<file path="config.mk">
export PLATFORM = ihp-sg13g2
export DESIGN_NAME = alu_issue_arbiter
export DESIGN_NICKNAME = d
export VERILOG_FILES = /design/src/rtl/alu_pkg.sv /design/src/rtl/rr_arbiter.sv /design/src/rtl/alu_issue_arbiter.sv
export SDC_FILE = /design/constraint.sdc
export NUM_CORES = 1
export LEC_CHECK = 0
export BUFFER_PORTS_ARGS = -buffer_cell sg13g2_buf_2
export CAP_MARGIN = 15
export CORE_MARGIN = 24
export CORE_UTILIZATION = 30
export DETAILED_ROUTE_END_ITERATION = 8
export PLACE_DENSITY_LB_ADDON = 0.15
export SYNTH_ARGS = -nofsm -noshare
export SYNTH_HDL_FRONTEND = slang
export SYNTH_SLANG_ARGS = --single-unit
</file>
<file path="constraint.sdc">
create_clock -name clk -period 2.9 [get_ports clk]
set_input_delay 0 -clock clk [delete_from_list [all_inputs] [get_ports clk]]
set_output_delay 0 -clock clk [all_outputs]
set_load 0.03 [all_outputs]
</file>
<file path="src/rtl/alu_pkg.sv">
// ALU control encodings and legality check.
// Shared by the issue arbiter and the ALU control decoder.
package alu_pkg;

    localparam int ALU_CTRL_W = 4;

    localparam logic [ALU_CTRL_W-1:0] ALU_AND = 4'b0000;
    localparam logic [ALU_CTRL_W-1:0] ALU_OR  = 4'b0001;
    localparam logic [ALU_CTRL_W-1:0] ALU_ADD = 4'b0010;
    localparam logic [ALU_CTRL_W-1:0] ALU_SUB = 4'b0110;
    localparam logic [ALU_CTRL_W-1:0] ALU_SLT = 4'b0111;
    localparam logic [ALU_CTRL_W-1:0] ALU_NOR = 4'b1100;

    function automatic logic alu_op_legal(
        input logic [ALU_CTRL_W-1:0] op
    );
        logic ok;
        case (op)
            ALU_AND,
            ALU_OR,
            ALU_ADD,
            ALU_SUB,
            ALU_SLT,
            ALU_NOR: ok = 1'b1;
            default: ok = 1'b0;
        endcase
        return ok;
    endfunction

endpackage

</file>
<file path="src/rtl/rr_arbiter.sv">
// Combinational round-robin grant: first valid request at or after ptr.
// The pointer register lives in the caller.
module rr_arbiter #(
    parameter int NREQ = 2,
    parameter int IDW  = (NREQ > 1) ? $clog2(NREQ) : 1
) (
    input  logic [NREQ-1:0] req,
    input  logic [IDW-1:0]  ptr,
    input  logic            en,
    output logic [NREQ-1:0] gnt,
    output logic [IDW-1:0]  gnt_idx
);

    always_comb begin
        int   j;
        logic found;
        gnt     = '0;
        gnt_idx = '0;
        found   = 1'b0;
        j       = 0;
        for (int k = 0; k < NREQ; k++) begin
            j = int'(ptr) + k;
            if (j >= NREQ) begin
                j = j - NREQ;
            end
            if (en && !found && req[j]) begin
                gnt[j]  = 1'b1;
                gnt_idx = IDW'(j);
                found   = 1'b1;
            end
        end
    end

endmodule

</file>
<file path="src/rtl/alu_issue_arbiter.sv">
// Shares one combinational ALU between NREQ requesters through a
// round-robin grant and a single-entry response register.
module alu_issue_arbiter
    import alu_pkg::*;
#(
    parameter int NREQ = 2,
    parameter int W    = 32,
    parameter int IDW  = (NREQ > 1) ? $clog2(NREQ) : 1
) (
    input  logic                       clk,
    input  logic                       rst_n,
    input  logic [NREQ-1:0]            req_valid,
    output logic [NREQ-1:0]            req_ready,
    input  logic [NREQ*W-1:0]          req_a,
    input  logic [NREQ*W-1:0]          req_b,
    input  logic [NREQ*ALU_CTRL_W-1:0] req_op,
    output logic [W-1:0]               alu_a,
    output logic [W-1:0]               alu_b,
    output logic [ALU_CTRL_W-1:0]      alu_ctrl,
    input  logic [W-1:0]               alu_result,
    input  logic                       alu_zero,
    output logic                       rsp_valid,
    input  logic                       rsp_ready,
    output logic [IDW-1:0]             rsp_id,
    output logic [W-1:0]               rsp_result,
    output logic                       rsp_zero,
    output logic                       rsp_err
);

    localparam logic [IDW-1:0] LAST = IDW'(NREQ - 1);

    logic [IDW-1:0]        ptr;
    logic                  free;
    logic                  arb_en;
    logic [NREQ-1:0]       gnt;
    logic [IDW-1:0]        gnt_idx;
    logic                  accept;
    logic [W-1:0]          sel_a;
    logic [W-1:0]          sel_b;
    logic [ALU_CTRL_W-1:0] sel_op;
    logic                  op_ok;

    // Reset also gates the grant so nothing is handshaken while held.
    assign free   = !rsp_valid || rsp_ready;
    assign arb_en = free && rst_n;

    rr_arbiter #(
        .NREQ (NREQ),
        .IDW  (IDW)
    ) u_rr (
        .req     (req_valid),
        .ptr     (ptr),
        .en      (arb_en),
        .gnt     (gnt),
        .gnt_idx (gnt_idx)
    );

    assign req_ready = gnt;
    assign accept    = |gnt;

    always_comb begin
        sel_a  = '0;
        sel_b  = '0;
        sel_op = ALU_ADD;
        for (int i = 0; i < NREQ; i++) begin
            if (gnt[i]) begin
                sel_a  = req_a[i*W +: W];
                sel_b  = req_b[i*W +: W];
                sel_op = req_op[i*ALU_CTRL_W +: ALU_CTRL_W];
            end
        end
    end

    assign op_ok = alu_op_legal(sel_op);

    // Idle and illegal codes both fall back to ADD.
    assign alu_a    = sel_a;
    assign alu_b    = sel_b;
    assign alu_ctrl = op_ok ? sel_op : ALU_ADD;

    always_ff @(posedge clk or negedge rst_n) begin
        if (!rst_n) begin
            ptr <= '0;
        end else if (accept) begin
            ptr <= (gnt_idx == LAST) ? '0 : gnt_idx + 1'b1;
        end
    end

    always_ff @(posedge clk or negedge rst_n) begin
        if (!rst_n) begin
            rsp_valid  <= 1'b0;
            rsp_id     <= '0;
            rsp_result <= '0;
            rsp_zero   <= 1'b0;
            rsp_err    <= 1'b0;
        end else if (accept) begin
            rsp_valid  <= 1'b1;
            rsp_id     <= gnt_idx;
            rsp_zero   <= alu_zero;
            rsp_result <= op_ok ? alu_result : '0;
            rsp_err    <= !op_ok;
        end else if (rsp_ready) begin
            rsp_valid  <= 1'b0;
        end
    end

endmodule

</file>
==> results of run 1 <==
[cell families after synthesis]
group,synth area share [%]
DFF,43.5
xor gates and xnor gates,0.348
buffers and inverters,14.2
and+or+nand+nor,12.9
AOI/OAI and AO/OA,28.6
muxes,0.436
[routing by layer]
layer | vias to the layer above | track usage, % | routed length, µm
Metal5 | - | 0.151 | 148
Metal4 | 6 | 0.701 | 801
Metal3 | 94 | 14.2 | 8320
Metal2 | 1532 | 25.6 | 11700
Metal1 | 1691 | - | -
[cells in the mapped netlist (all sizes together), types with 3 or more instances]
cell type  number
inv            68
a22oi          67
nand2           5
dfrbpq         37
o21ai           4
nand2b          3
nor2            3
nand4           6
nor2b           3
buf            23
a21o           33
and2           35
[per-stage QoR]
stage / cell area (µm²) / power [µW] / hold slack [ps] / std cells / worst slack [ps]
after floorplan: 4170 / 1490 / 97.0 / 293 / 1570
after global placement: 6730 / 1840 / 188 / 583 / 1020
after detailed placement: 6730 / 1850 / 189 / 583 / 966
after CTS: 7430 / 2120 / 3.60 / 629 / 834
after global routing: 7430 / 2220 / 20.8 / 629 / 654
final: 7430 / 2110 / 9.62 / 629 / 851
[how the worst max path moves through the flow]
stage | from | end | slack, ps
floorplan | rsp_valid | rsp_result[0] | 1570
global placement | ptr | rsp_result[6] | 1020
detailed placement | rsp_valid | rsp_result[27] | 970
CTS | rst_n | rsp_result[27] | 830
global route | rst_n | rsp_result[27] | 650
finish | rst_n | rsp_result[27] | 850
[power groups by stage]
stage	combinational [µW]	clock (µW)	sequential (µW)
floorplan	350	0	1140
global placement	855	0	987
detailed placement	866	0	987
CTS	897	243	981
global route	956	268	998
finish	889	239	980
[worst min-delay path: stages]
cell	delay, ps
sg13g2_buf_2	70
sg13g2_nand4_1	70
sg13g2_o21ai_1	50
[cell type report]
cell class / count / area (µm²) / share of cell area, %
inverters: 68 / 372 / 5.01
flip-flops and latches: 37 / 1810 / 24.4
multi-input cells: 165 / 1760 / 23.7
clock buffers: 9 / 131 / 1.76
clock inverters: 3 / 16.3 / 0.220
repair buffers: 347 / 3330 / 44.9
[placed cells by master, fill, tap and decap left out]
| cell | synthesis | routed |
|---|---|---|
| sg13g2_a21o_1 | 33 | 33 |
| sg13g2_a21oi_1 | 1 | 1 |
| sg13g2_a22oi_1 | 67 | 67 |
| sg13g2_and2_1 | 35 | 35 |
| sg13g2_and4_1 | 1 | 1 |
| sg13g2_buf_1 | 18 | 34 |
| sg13g2_buf_2 | 2 | 279 |
| sg13g2_buf_4 | 0 | 9 |
| sg13g2_dfrbpq_1 | 37 | 37 |
| sg13g2_dlygate4sd3_1 | 0 | 34 |
| sg13g2_inv_1 | 67 | 70 |
| sg13g2_inv_2 | 1 | 1 |
| sg13g2_mux2_1 | 1 | 1 |
| sg13g2_nand2_1 | 5 | 5 |
| sg13g2_nand2b_1 | 2 | 2 |
| sg13g2_nand2b_2 | 1 | 1 |
| sg13g2_nand3b_1 | 1 | 1 |
| sg13g2_nand4_1 | 6 | 6 |
| sg13g2_nor2_1 | 3 | 3 |
| sg13g2_nor2b_1 | 3 | 3 |
| sg13g2_o21ai_1 | 4 | 4 |
| sg13g2_or2_1 | 1 | 1 |
| sg13g2_xnor2_1 | 1 | 1 |
[registers in the layout (all words and copies together) (netlist names)]
signal	cells
rsp_zero	1
rsp_id	1
rsp_valid	1
rsp_err	1
rsp_result	32
ptr	1
[what timing repair did]
| item | CTS | global route |
|---|---|---|
| hold buffers | 34 | 0 |
| endpoints found under the hold margin | 34 | 0 |
| endpoints found under the setup margin | 0 | 0 |
==> impl_metrics.yaml, run 1 <==
run_status:
  status: "completed"
setup_path:
  critical_path.endpoint_type: "flop"
  critical_path_class: "input port to flop"
  critical_path.startpoint_type: "input port"
  worst_path_most_repeated_cell: "sg13g2_buf_1"
  cp.required_ps: 3000
  crit-reg2reg-capture: "rsp_result[27]"
  worstPathCellList: "dlygate4sd3_1 -> buf_2 -> buf_1 -> buf_1 -> nand4_1 -> a22oi_1 -> nand3b_1 -> o21ai_1 -> buf_1 -> buf_1 -> a21o_1"
  critPathTopFamily: "buffers and inverters"
  rr_startpoint: "ptr"
  reg2reg_depth: 10
  worstPathBufferInverterCount: 6
  slowest_stage_cell_crit_path: "sg13g2_dlygate4sd3_1"
  timing.reg2reg.setup_slack_ps: 970
  critical_path_depth: 11
  timing.critical_path.arrival_ps: 2150
  critical_path_peak_fanout: 8
  critical-path-max-stage-delay_ps: 360
routing:
  drt-vias-per-instance: 5.28
  drt_drc_violations_left: 0
  wl_mm: 21.0
  drt-wirelength-per-cell_um: 33.3
  firstDrtPassIters: 4
  vias: 3323
  drtAntennaViolNets: 0
  first_iter_violations: 176
sta:
  timing_max_transition_violations_final: 0
  hold_violations: 0
  total_negative_slack_ps: 0
  clock-skew-final_ps: 8.10
  setup-violations-final: 0
  clock.fmax_ghz: 0.488
  worst_pin_slew_ps: 370
  max_fanout_violation_count: 0
  period_needed_ps: 2050
  max_slew_margin_pct: 85.3
  grt_setup_unrepaired: "false"
  tcrit_tclk_final_pct: 70.7
place:
  place.port_buffers: 279
  post-dp-hpwl_mm: 18.4
  routabilityCongestion: 0.684
pwr:
  comb_power_share_pct: 42.2
  p_int_uw: 1420
  clock_power_share_pct: 11.3
  power.share.switching_pct: 32.8
  power_leakage_uw: 0.422
  power_frac_seq_pct: 46.5
  switchingPower_uw: 691
  peak_supply_drop_uv: 5620
  powerDensity_nw_per_um2: 284
clock_network:
  cts.clk_slew.worst_paths_ps: 50
  postCtsSetupRepairBufs: 0
  htree_levels: 3
  clock_tree.buffer_depth: 2
  post_cts_resized: 0
  cts_made_buffers: 9
  worstSkewPairLatency_ps: 220
  tritoncts: "built"
  clock_tree.root_cell: "sg13g2_buf_4"
  cts.sinks: 37
yosys:
  syn_inst: 293
  syn_area_per_cell_um2: 14.2
  synth.top_cell.area_share_pct: 43.5
  synth.area.top_cells: "sg13g2_dfrbpq_1, sg13g2_a22oi_1, sg13g2_a21o_1, sg13g2_inv_1, sg13g2_and2_1"
  synthDistinctLibCells: 22
  netlist.top_cell.by_area: "sg13g2_dfrbpq_1"
  synth.yosys.warnings: 1
  seq_area_frac_synth_pct: 43.5
  synth-seq-cells: 37
  mappedNetlistNets: 467
  mappedNetlistArea_um2: 4170
  synth_ff_type: "sg13g2_dfrbpq_1"
floorplan:
  fp.coreArea_um2: 13300
  die_area_um2: 27500
  die_width_um: 166
  initial_utilization_pct: 31.3
  n_tap_cell: 0
  floorplan.die.height_um: 166
  placementRows: 30
  floorplan.io_pins: 280
final_layout:
  finish.utilization_pct: 55.7
  final_nets: 802
  layout-drive-gt1-share_pct: 46.1
  area_added_between_synthesis_and_finish_pct: 78.2
  insertedDiodeCount: 0
  filler_cell_count: 806
grt:
  grt_use_total_pct: 9.84
  first_pass_grt_wire_length_mm: 29.2
  global_route.overflow_total: 0
  grt_start_max_net_pins: 9
  grt_antenna_before_repair: 0
  first_global_vias: 3525
hold_path:
  hold_end: "rsp_id"
  timing.hold.worst.class: "input port to flop"
  worstHoldStart: "req_valid[1]"
  whs_path_depth: 3
job:
  drv_cap: 0
Note: power is estimated with default switching activity, not from simulation.
==> inputs of run 2 (changes only) <==
==> constraint.sdc (replaced) <==
create_clock -name clk -period 2 [get_ports clk]
set_input_delay 0 -clock clk [delete_from_list [all_inputs] [get_ports clk]]
set_output_delay 0 -clock clk [all_outputs]
set_load 0.03 [all_outputs]
==> impl_metrics.yaml, run 2 (synthesis gave the netlist of run 1 again) <==
run_status:
  status: "completed"
floorplan:
  floorplan.die.height_um: 166
  die_width_um: 166
  floorplan.io_pins: 280
  placementRows: 30
  initial_utilization_pct: 31.3
  n_tap_cell: 0
  die_area_um2: 27500
  fp.coreArea_um2: 13300
routing:
  drt-vias-per-instance: 5.28
  drt_drc_violations_left: 0
  wl_mm: 21.0
  drt-wirelength-per-cell_um: 33.2
  firstDrtPassIters: 4
  metal3_wirelength_mm: 8.30
  first_iter_violations: 212
  drt-metal2-wl_mm: 12.2
  dr_wl_metal4_um: 563
  drtAntennaViolNets: 0
  vias: 3343
pwr:
  powerDensity_nw_per_um2: 410
  clock_power_share_pct: 11.4
  power_frac_seq_pct: 46.4
  power_total_uw: 3050
  power_leakage_uw: 0.424
  comb_power_share_pct: 42.2
  power.share.switching_pct: 32.6
  switchingPower_uw: 997
  peak_supply_drop_uv: 5330
  p_int_uw: 2060
final_layout:
  largest_register_by_flop_count: "rsp_result"
  layout_common_cells: "sg13g2_buf_2, sg13g2_inv_1, sg13g2_a22oi_1"
  finish.utilization_pct: 55.9
  layout-drive-gt1-share_pct: 46.0
  fin_cells: 633
  final_nets: 806
  filler_cell_count: 782
  largest_register_ff_count: 32
  final_common_cell: "sg13g2_buf_2"
  insertedDiodeCount: 0
  area_added_between_synthesis_and_finish_pct: 79.0
clock_network:
  htree_levels: 3
  worstSkewPairLatency_ps: 220
  clock_tree.root_cell: "sg13g2_buf_4"
  cts.sinks: 37
  clock_tree.buffer_depth: 2
  cts_made_buffers: 9
  cts.clk_slew.worst_paths_ps: 40
  tritoncts: "built"
grt:
  grt_antenna_before_repair: 0
  most_used_routing_layer_in_global_routing: "Metal2"
  first_global_vias: 3499
  use_metal3_pct: 14.1
  first_pass_grt_wire_length_mm: 29.1
  grt_use_total_pct: 9.79
  global_routing_metal2_resource_utilization_pct: 26.3
  grtUsagemetal4_pct: 0.207
  grt_start_max_net_pins: 9
  global_route.overflow_total: 0
sta:
  setup-violations-final: 0
  tcrit_tclk_final_pct: 92.0
  timing_max_transition_violations_final: 0
  clock-skew-final_ps: 2.50
  hold_violations: 0
  worst_pin_slew_ps: 319
  grt_setup_unrepaired: "false"
  max_slew_margin_pct: 87.3
  total_negative_slack_ps: 0
  clock.fmax_ghz: 0.543
  max_fanout_violation_count: 0
  period_needed_ps: 1840
setup_path:
  cp.required_ps: 2000
  slowest_stage_cell_crit_path: "sg13g2_nand4_1"
  critical_path_class: "flop to primary output"
  critical_path_peak_fanout: 8
  worst_path_most_repeated_cell: "sg13g2_buf_1"
  critical-path-max-stage-delay_ps: 210
  worstPathBufferInverterCount: 7
  critical_path.startpoint_type: "flop"
  critPathTopFamily: "buffers and inverters"
  timing.critical_path.arrival_ps: 1840
  worstPathCellList: "nand2b_1 -> nand4_1 -> inv_2 -> buf_1 -> buf_1 -> buf_1 -> buf_1 -> a22oi_1 -> inv_1 -> buf_2"
  critical_path.endpoint_type: "primary output"
hold_path:
  timing.hold.worst.class: "input port to flop"
place:
  place.port_buffers: 279
  placed_cells: 587
  routabilityCongestion: 0.681
  post-dp-hpwl_mm: 18.4
job:
  drv_cap: 0
-- run 2: changes by cell type in the layout (fill, tap and decap cells not counted) --
cell | previous run | this run
sg13g2_buf_2 | 279 | 280
sg13g2_buf_1 | 34 | 37
-- run 2: area by class of cell --
| cell class | count | area (µm²) | area share [%] |
|---|---|---|---|
| clock buffer | 9 | 131 | 1.75 |
| clock inverter | 3 | 16.3 | 0.219 |
| inverter | 68 | 372 | 4.99 |
| multi-input combinational | 165 | 1760 | 23.6 |
| sequential | 37 | 1810 | 24.3 |
| timing repair buffer | 351 | 3360 | 45.1 |
-- run 2: metrics by stage --
stage / setup WS, ps / hold slack [ps] / instance area (µm²)
after global placement: 461 / 187 / 6760
final: 160 / 19.1 / 7460
after global routing: 0.570 / 14.0 / 7460
after floorplan: 667 / 97.0 / 4170
after detailed placement: 383 / 190 / 6760
after CTS: 174 / 4.95 / 7460
-- run 2: per-layer routing --
layer   up-vias  share of wire, %
Metal1     1693                 -
Metal2     1565                58
Metal5        -                 0
Metal4        0               2.7
Metal3       85                39
-- run 2: path summary, 6_finish.rpt --
path	from	end	slack [ps]	cells after the start
setup / recovery	ptr	alu_a[8]	160	10
min in group asynchronous	rst_n	rsp_id	360	2
hold / removal	req_valid[1]	rsp_id	20	3
hold reg to reg	rsp_id	rsp_id	310	2
setup reg to reg	ptr	rsp_result[31]	390	9
max in group asynchronous	rst_n	rsp_result[17]	690	6
-- run 2: power by group through the flow --
stage,Sequential (µW),Clock [µW],Combinational (µW)
after floorplan,1660,0,508
final,1420,347,1290
after global routing,1440,384,1390
after global placement,1430,0,1240
after detailed placement,1430,0,1260
after CTS,1420,354,1300
-- run 2: worst register-to-register path: cells and delay by family (launching register included) --
| family | cells | stage delay (ps) |
|---|---|---|
| compound gates | 3 | 400 |
| flops | 1 | 190 |
| buf+inv | 3 | 420 |
| simple gates | 3 | 480 |
-- run 2: repair_timing --
action	CTS	global route
hold endpoints to repair	34	0
gates resized for setup	0	0
setup buffers	0	0
hold buffers	34	0
==> inputs of run 3 (changes only) <==
--- a/config.mk
+++ b/config.mk
@@ -11,6 +11,7 @@
 export CORE_UTILIZATION = 30
 export DETAILED_ROUTE_END_ITERATION = 8
 export PLACE_DENSITY_LB_ADDON = 0.15
+export REMOVE_ABC_BUFFERS = 1
 export SYNTH_ARGS = -nofsm -noshare
 export SYNTH_HDL_FRONTEND = slang
 export SYNTH_SLANG_ARGS = --single-unit
==> constraint.sdc (replaced) <==
create_clock -name clk -period 2.3 [get_ports clk]
set_input_delay 0 -clock clk [delete_from_list [all_inputs] [get_ports clk]]
set_output_delay 0 -clock clk [all_outputs]
set_load 0.03 [all_outputs]
==> impl_metrics.yaml, run 3 (synthesis gave the netlist of run 1 again) <==
run_status:
  status: "completed"
clock_network:
  cts.clk_slew.worst_paths_ps: 40
  worstSkewPairLatency_ps: 220
  cts.sinks: 37
  cts_made_buffers: 9
  htree_levels: 3
  post_cts_resized: 0
  clock_tree.buffer_depth: 2
  tritoncts: "built"
  clock_tree.root_cell: "sg13g2_buf_4"
floorplan:
  placementRows: 30
  floorplan.die.height_um: 166
  n_tap_cell: 0
  die_area_um2: 27500
  floorplan.io_pins: 280
  die_width_um: 166
  fp.coreArea_um2: 13300
  initial_utilization_pct: 31.3
routing:
  drt_drc_violations_left: 0
  drtAntennaViolNets: 0
  drt-wirelength-per-cell_um: 32.0
  drt-vias-per-instance: 5.11
  vias: 3243
  first_iter_violations: 122
  firstDrtPassIters: 4
  wl_mm: 20.3
sta:
  clock.fmax_ghz: 0.565
  setup-violations-final: 0
  total_negative_slack_ps: 0
  max_slew_margin_pct: 83.2
  max_fanout_violation_count: 0
  grt_setup_unrepaired: "false"
  worst_pin_slew_ps: 422
  timing_max_transition_violations_final: 0
  clock-skew-final_ps: 3.02
  tcrit_tclk_final_pct: 77.0
  worst_hold_margin_ps: 33.6
  hold_violations: 0
  period_needed_ps: 1770
setup_path:
  reg2reg_depth: 8
  timing.reg2reg.setup_slack_ps: 620
  worst_path_most_repeated_cell: "sg13g2_buf_1"
  critical_path_class: "flop to primary output"
  critical-path-max-stage-delay_ps: 220
  timing.critical_path.arrival_ps: 1770
  slowest_stage_cell_crit_path: "sg13g2_nand4_1"
  cp.required_ps: 2300
  rr_startpoint: "ptr"
  critical_path_peak_fanout: 8
  critical_path.endpoint_type: "primary output"
  crit-reg2reg-capture: "rsp_result[12]"
  worstPathCellList: "nand2b_1 -> nand4_1 -> inv_2 -> buf_1 -> buf_1 -> buf_1 -> buf_1 -> a22oi_1 -> inv_1 -> buf_2"
  critical_path.startpoint_type: "flop"
place:
  placed_cells: 589
  place.port_buffers: 279
  postPlaceCellArea_um2: 6770
  routabilityCongestion: 0.720
  post-dp-hpwl_mm: 17.9
grt:
  first_pass_grt_wire_length_mm: 28.1
  grt_use_total_pct: 9.49
  global_route.overflow_total: 0
  grt_start_max_net_pins: 9
  first_global_vias: 3497
  grt_antenna_before_repair: 0
final_layout:
  fin_cells: 635
  multi_input_comb_area_um2: 1760
  finish.instance_area_um2: 7470
  final_common_cell: "sg13g2_buf_2"
  largest_register_by_flop_count: "rsp_result"
  filler_cell_count: 753
  layout.area.seq_um2: 1810
  area_added_between_synthesis_and_finish_pct: 79.3
  insertedDiodeCount: 0
  layout-drive-gt1-share_pct: 45.8
  layout_common_cells: "sg13g2_buf_2, sg13g2_inv_1, sg13g2_a22oi_1"
  largest_register_ff_count: 32
  final_nets: 808
pwr:
  power_leakage_uw: 0.427
  peak_supply_drop_uv: 4790
  power_total_uw: 2660
  powerDensity_nw_per_um2: 356
job:
  drv_cap: 0
hold_path:
  whs_path_depth: 3
  hold_end: "rsp_valid"
  worstHoldStart: "rsp_ready"
  timing.hold.worst.class: "input port to flop"
run 3: cell count changes in the layout (fill, tap and decap cells not counted), sizes merged:
cell,previous run,this run
buf,326,328
run 3: critical path, delay by kind of cell (launching register included):
kind / cells / cell delay, ps
buf+inv: 7 / 930
compound gates: 1 / 100
flops: 1 / 200
simple gates: 2 / 320
run 3: worst max-delay path by stage:
stage	from	to	slack, ps	cells after the start
floorplan	rsp_valid	rsp_result[0]	-310	6
global placement	ptr	rsp_result[0]	710	8
detailed placement	ptr	rsp_result[27]	620	8
CTS	ptr	alu_a[10]	530	10
global route	ptr	alu_a[10]	330	10
finish	ptr	alu_a[10]	530	10
run 3: where the power goes:
part	internal [µW]	switching (µW)
Clock	147	144
Sequential	1170	74.1
Combinational	477	649
Total	1790	867
run 3: layer usage:
| metal | share of wire (%) | GRT usage (%) | routed length (µm) | up-vias |
|---|---|---|---|---|
| Metal1 | - | - | - | 1703 |
| Metal2 | 43 | 19.2 | 8760 | 1494 |
| Metal3 | 56 | 18.7 | 11400 | 44 |
| Metal4 | 0.64 | 0 | 130 | 2 |
| Metal5 | 0.015 | 0 | 3 | - |
run 3: layout make-up:
class	count	area share, %
clock inverters	3	0.218
repair buffers	353	45.2
inverters	68	4.98
clock buffers	9	1.75
flip-flops and latches	37	24.3
multi-input cells	165	23.6
run 3: metrics by stage:
stage / setup slack, ps / util (%)
3_5_place_dp: 622 / 50.8
2_1_floorplan: -306 / -
5_1_grt: 329 / 56.0
4_1_cts: 527 / 55.9
6_report: 530 / 56.0
3_3_place_gp: 714 / 50.8
run 3: what timing repair did:
| item | CTS | global route |
|---|---|---|
| hold endpoints to repair | 33 | 1 |
| setup buffers | 0 | 0 |
| hold buffers | 33 | 1 |
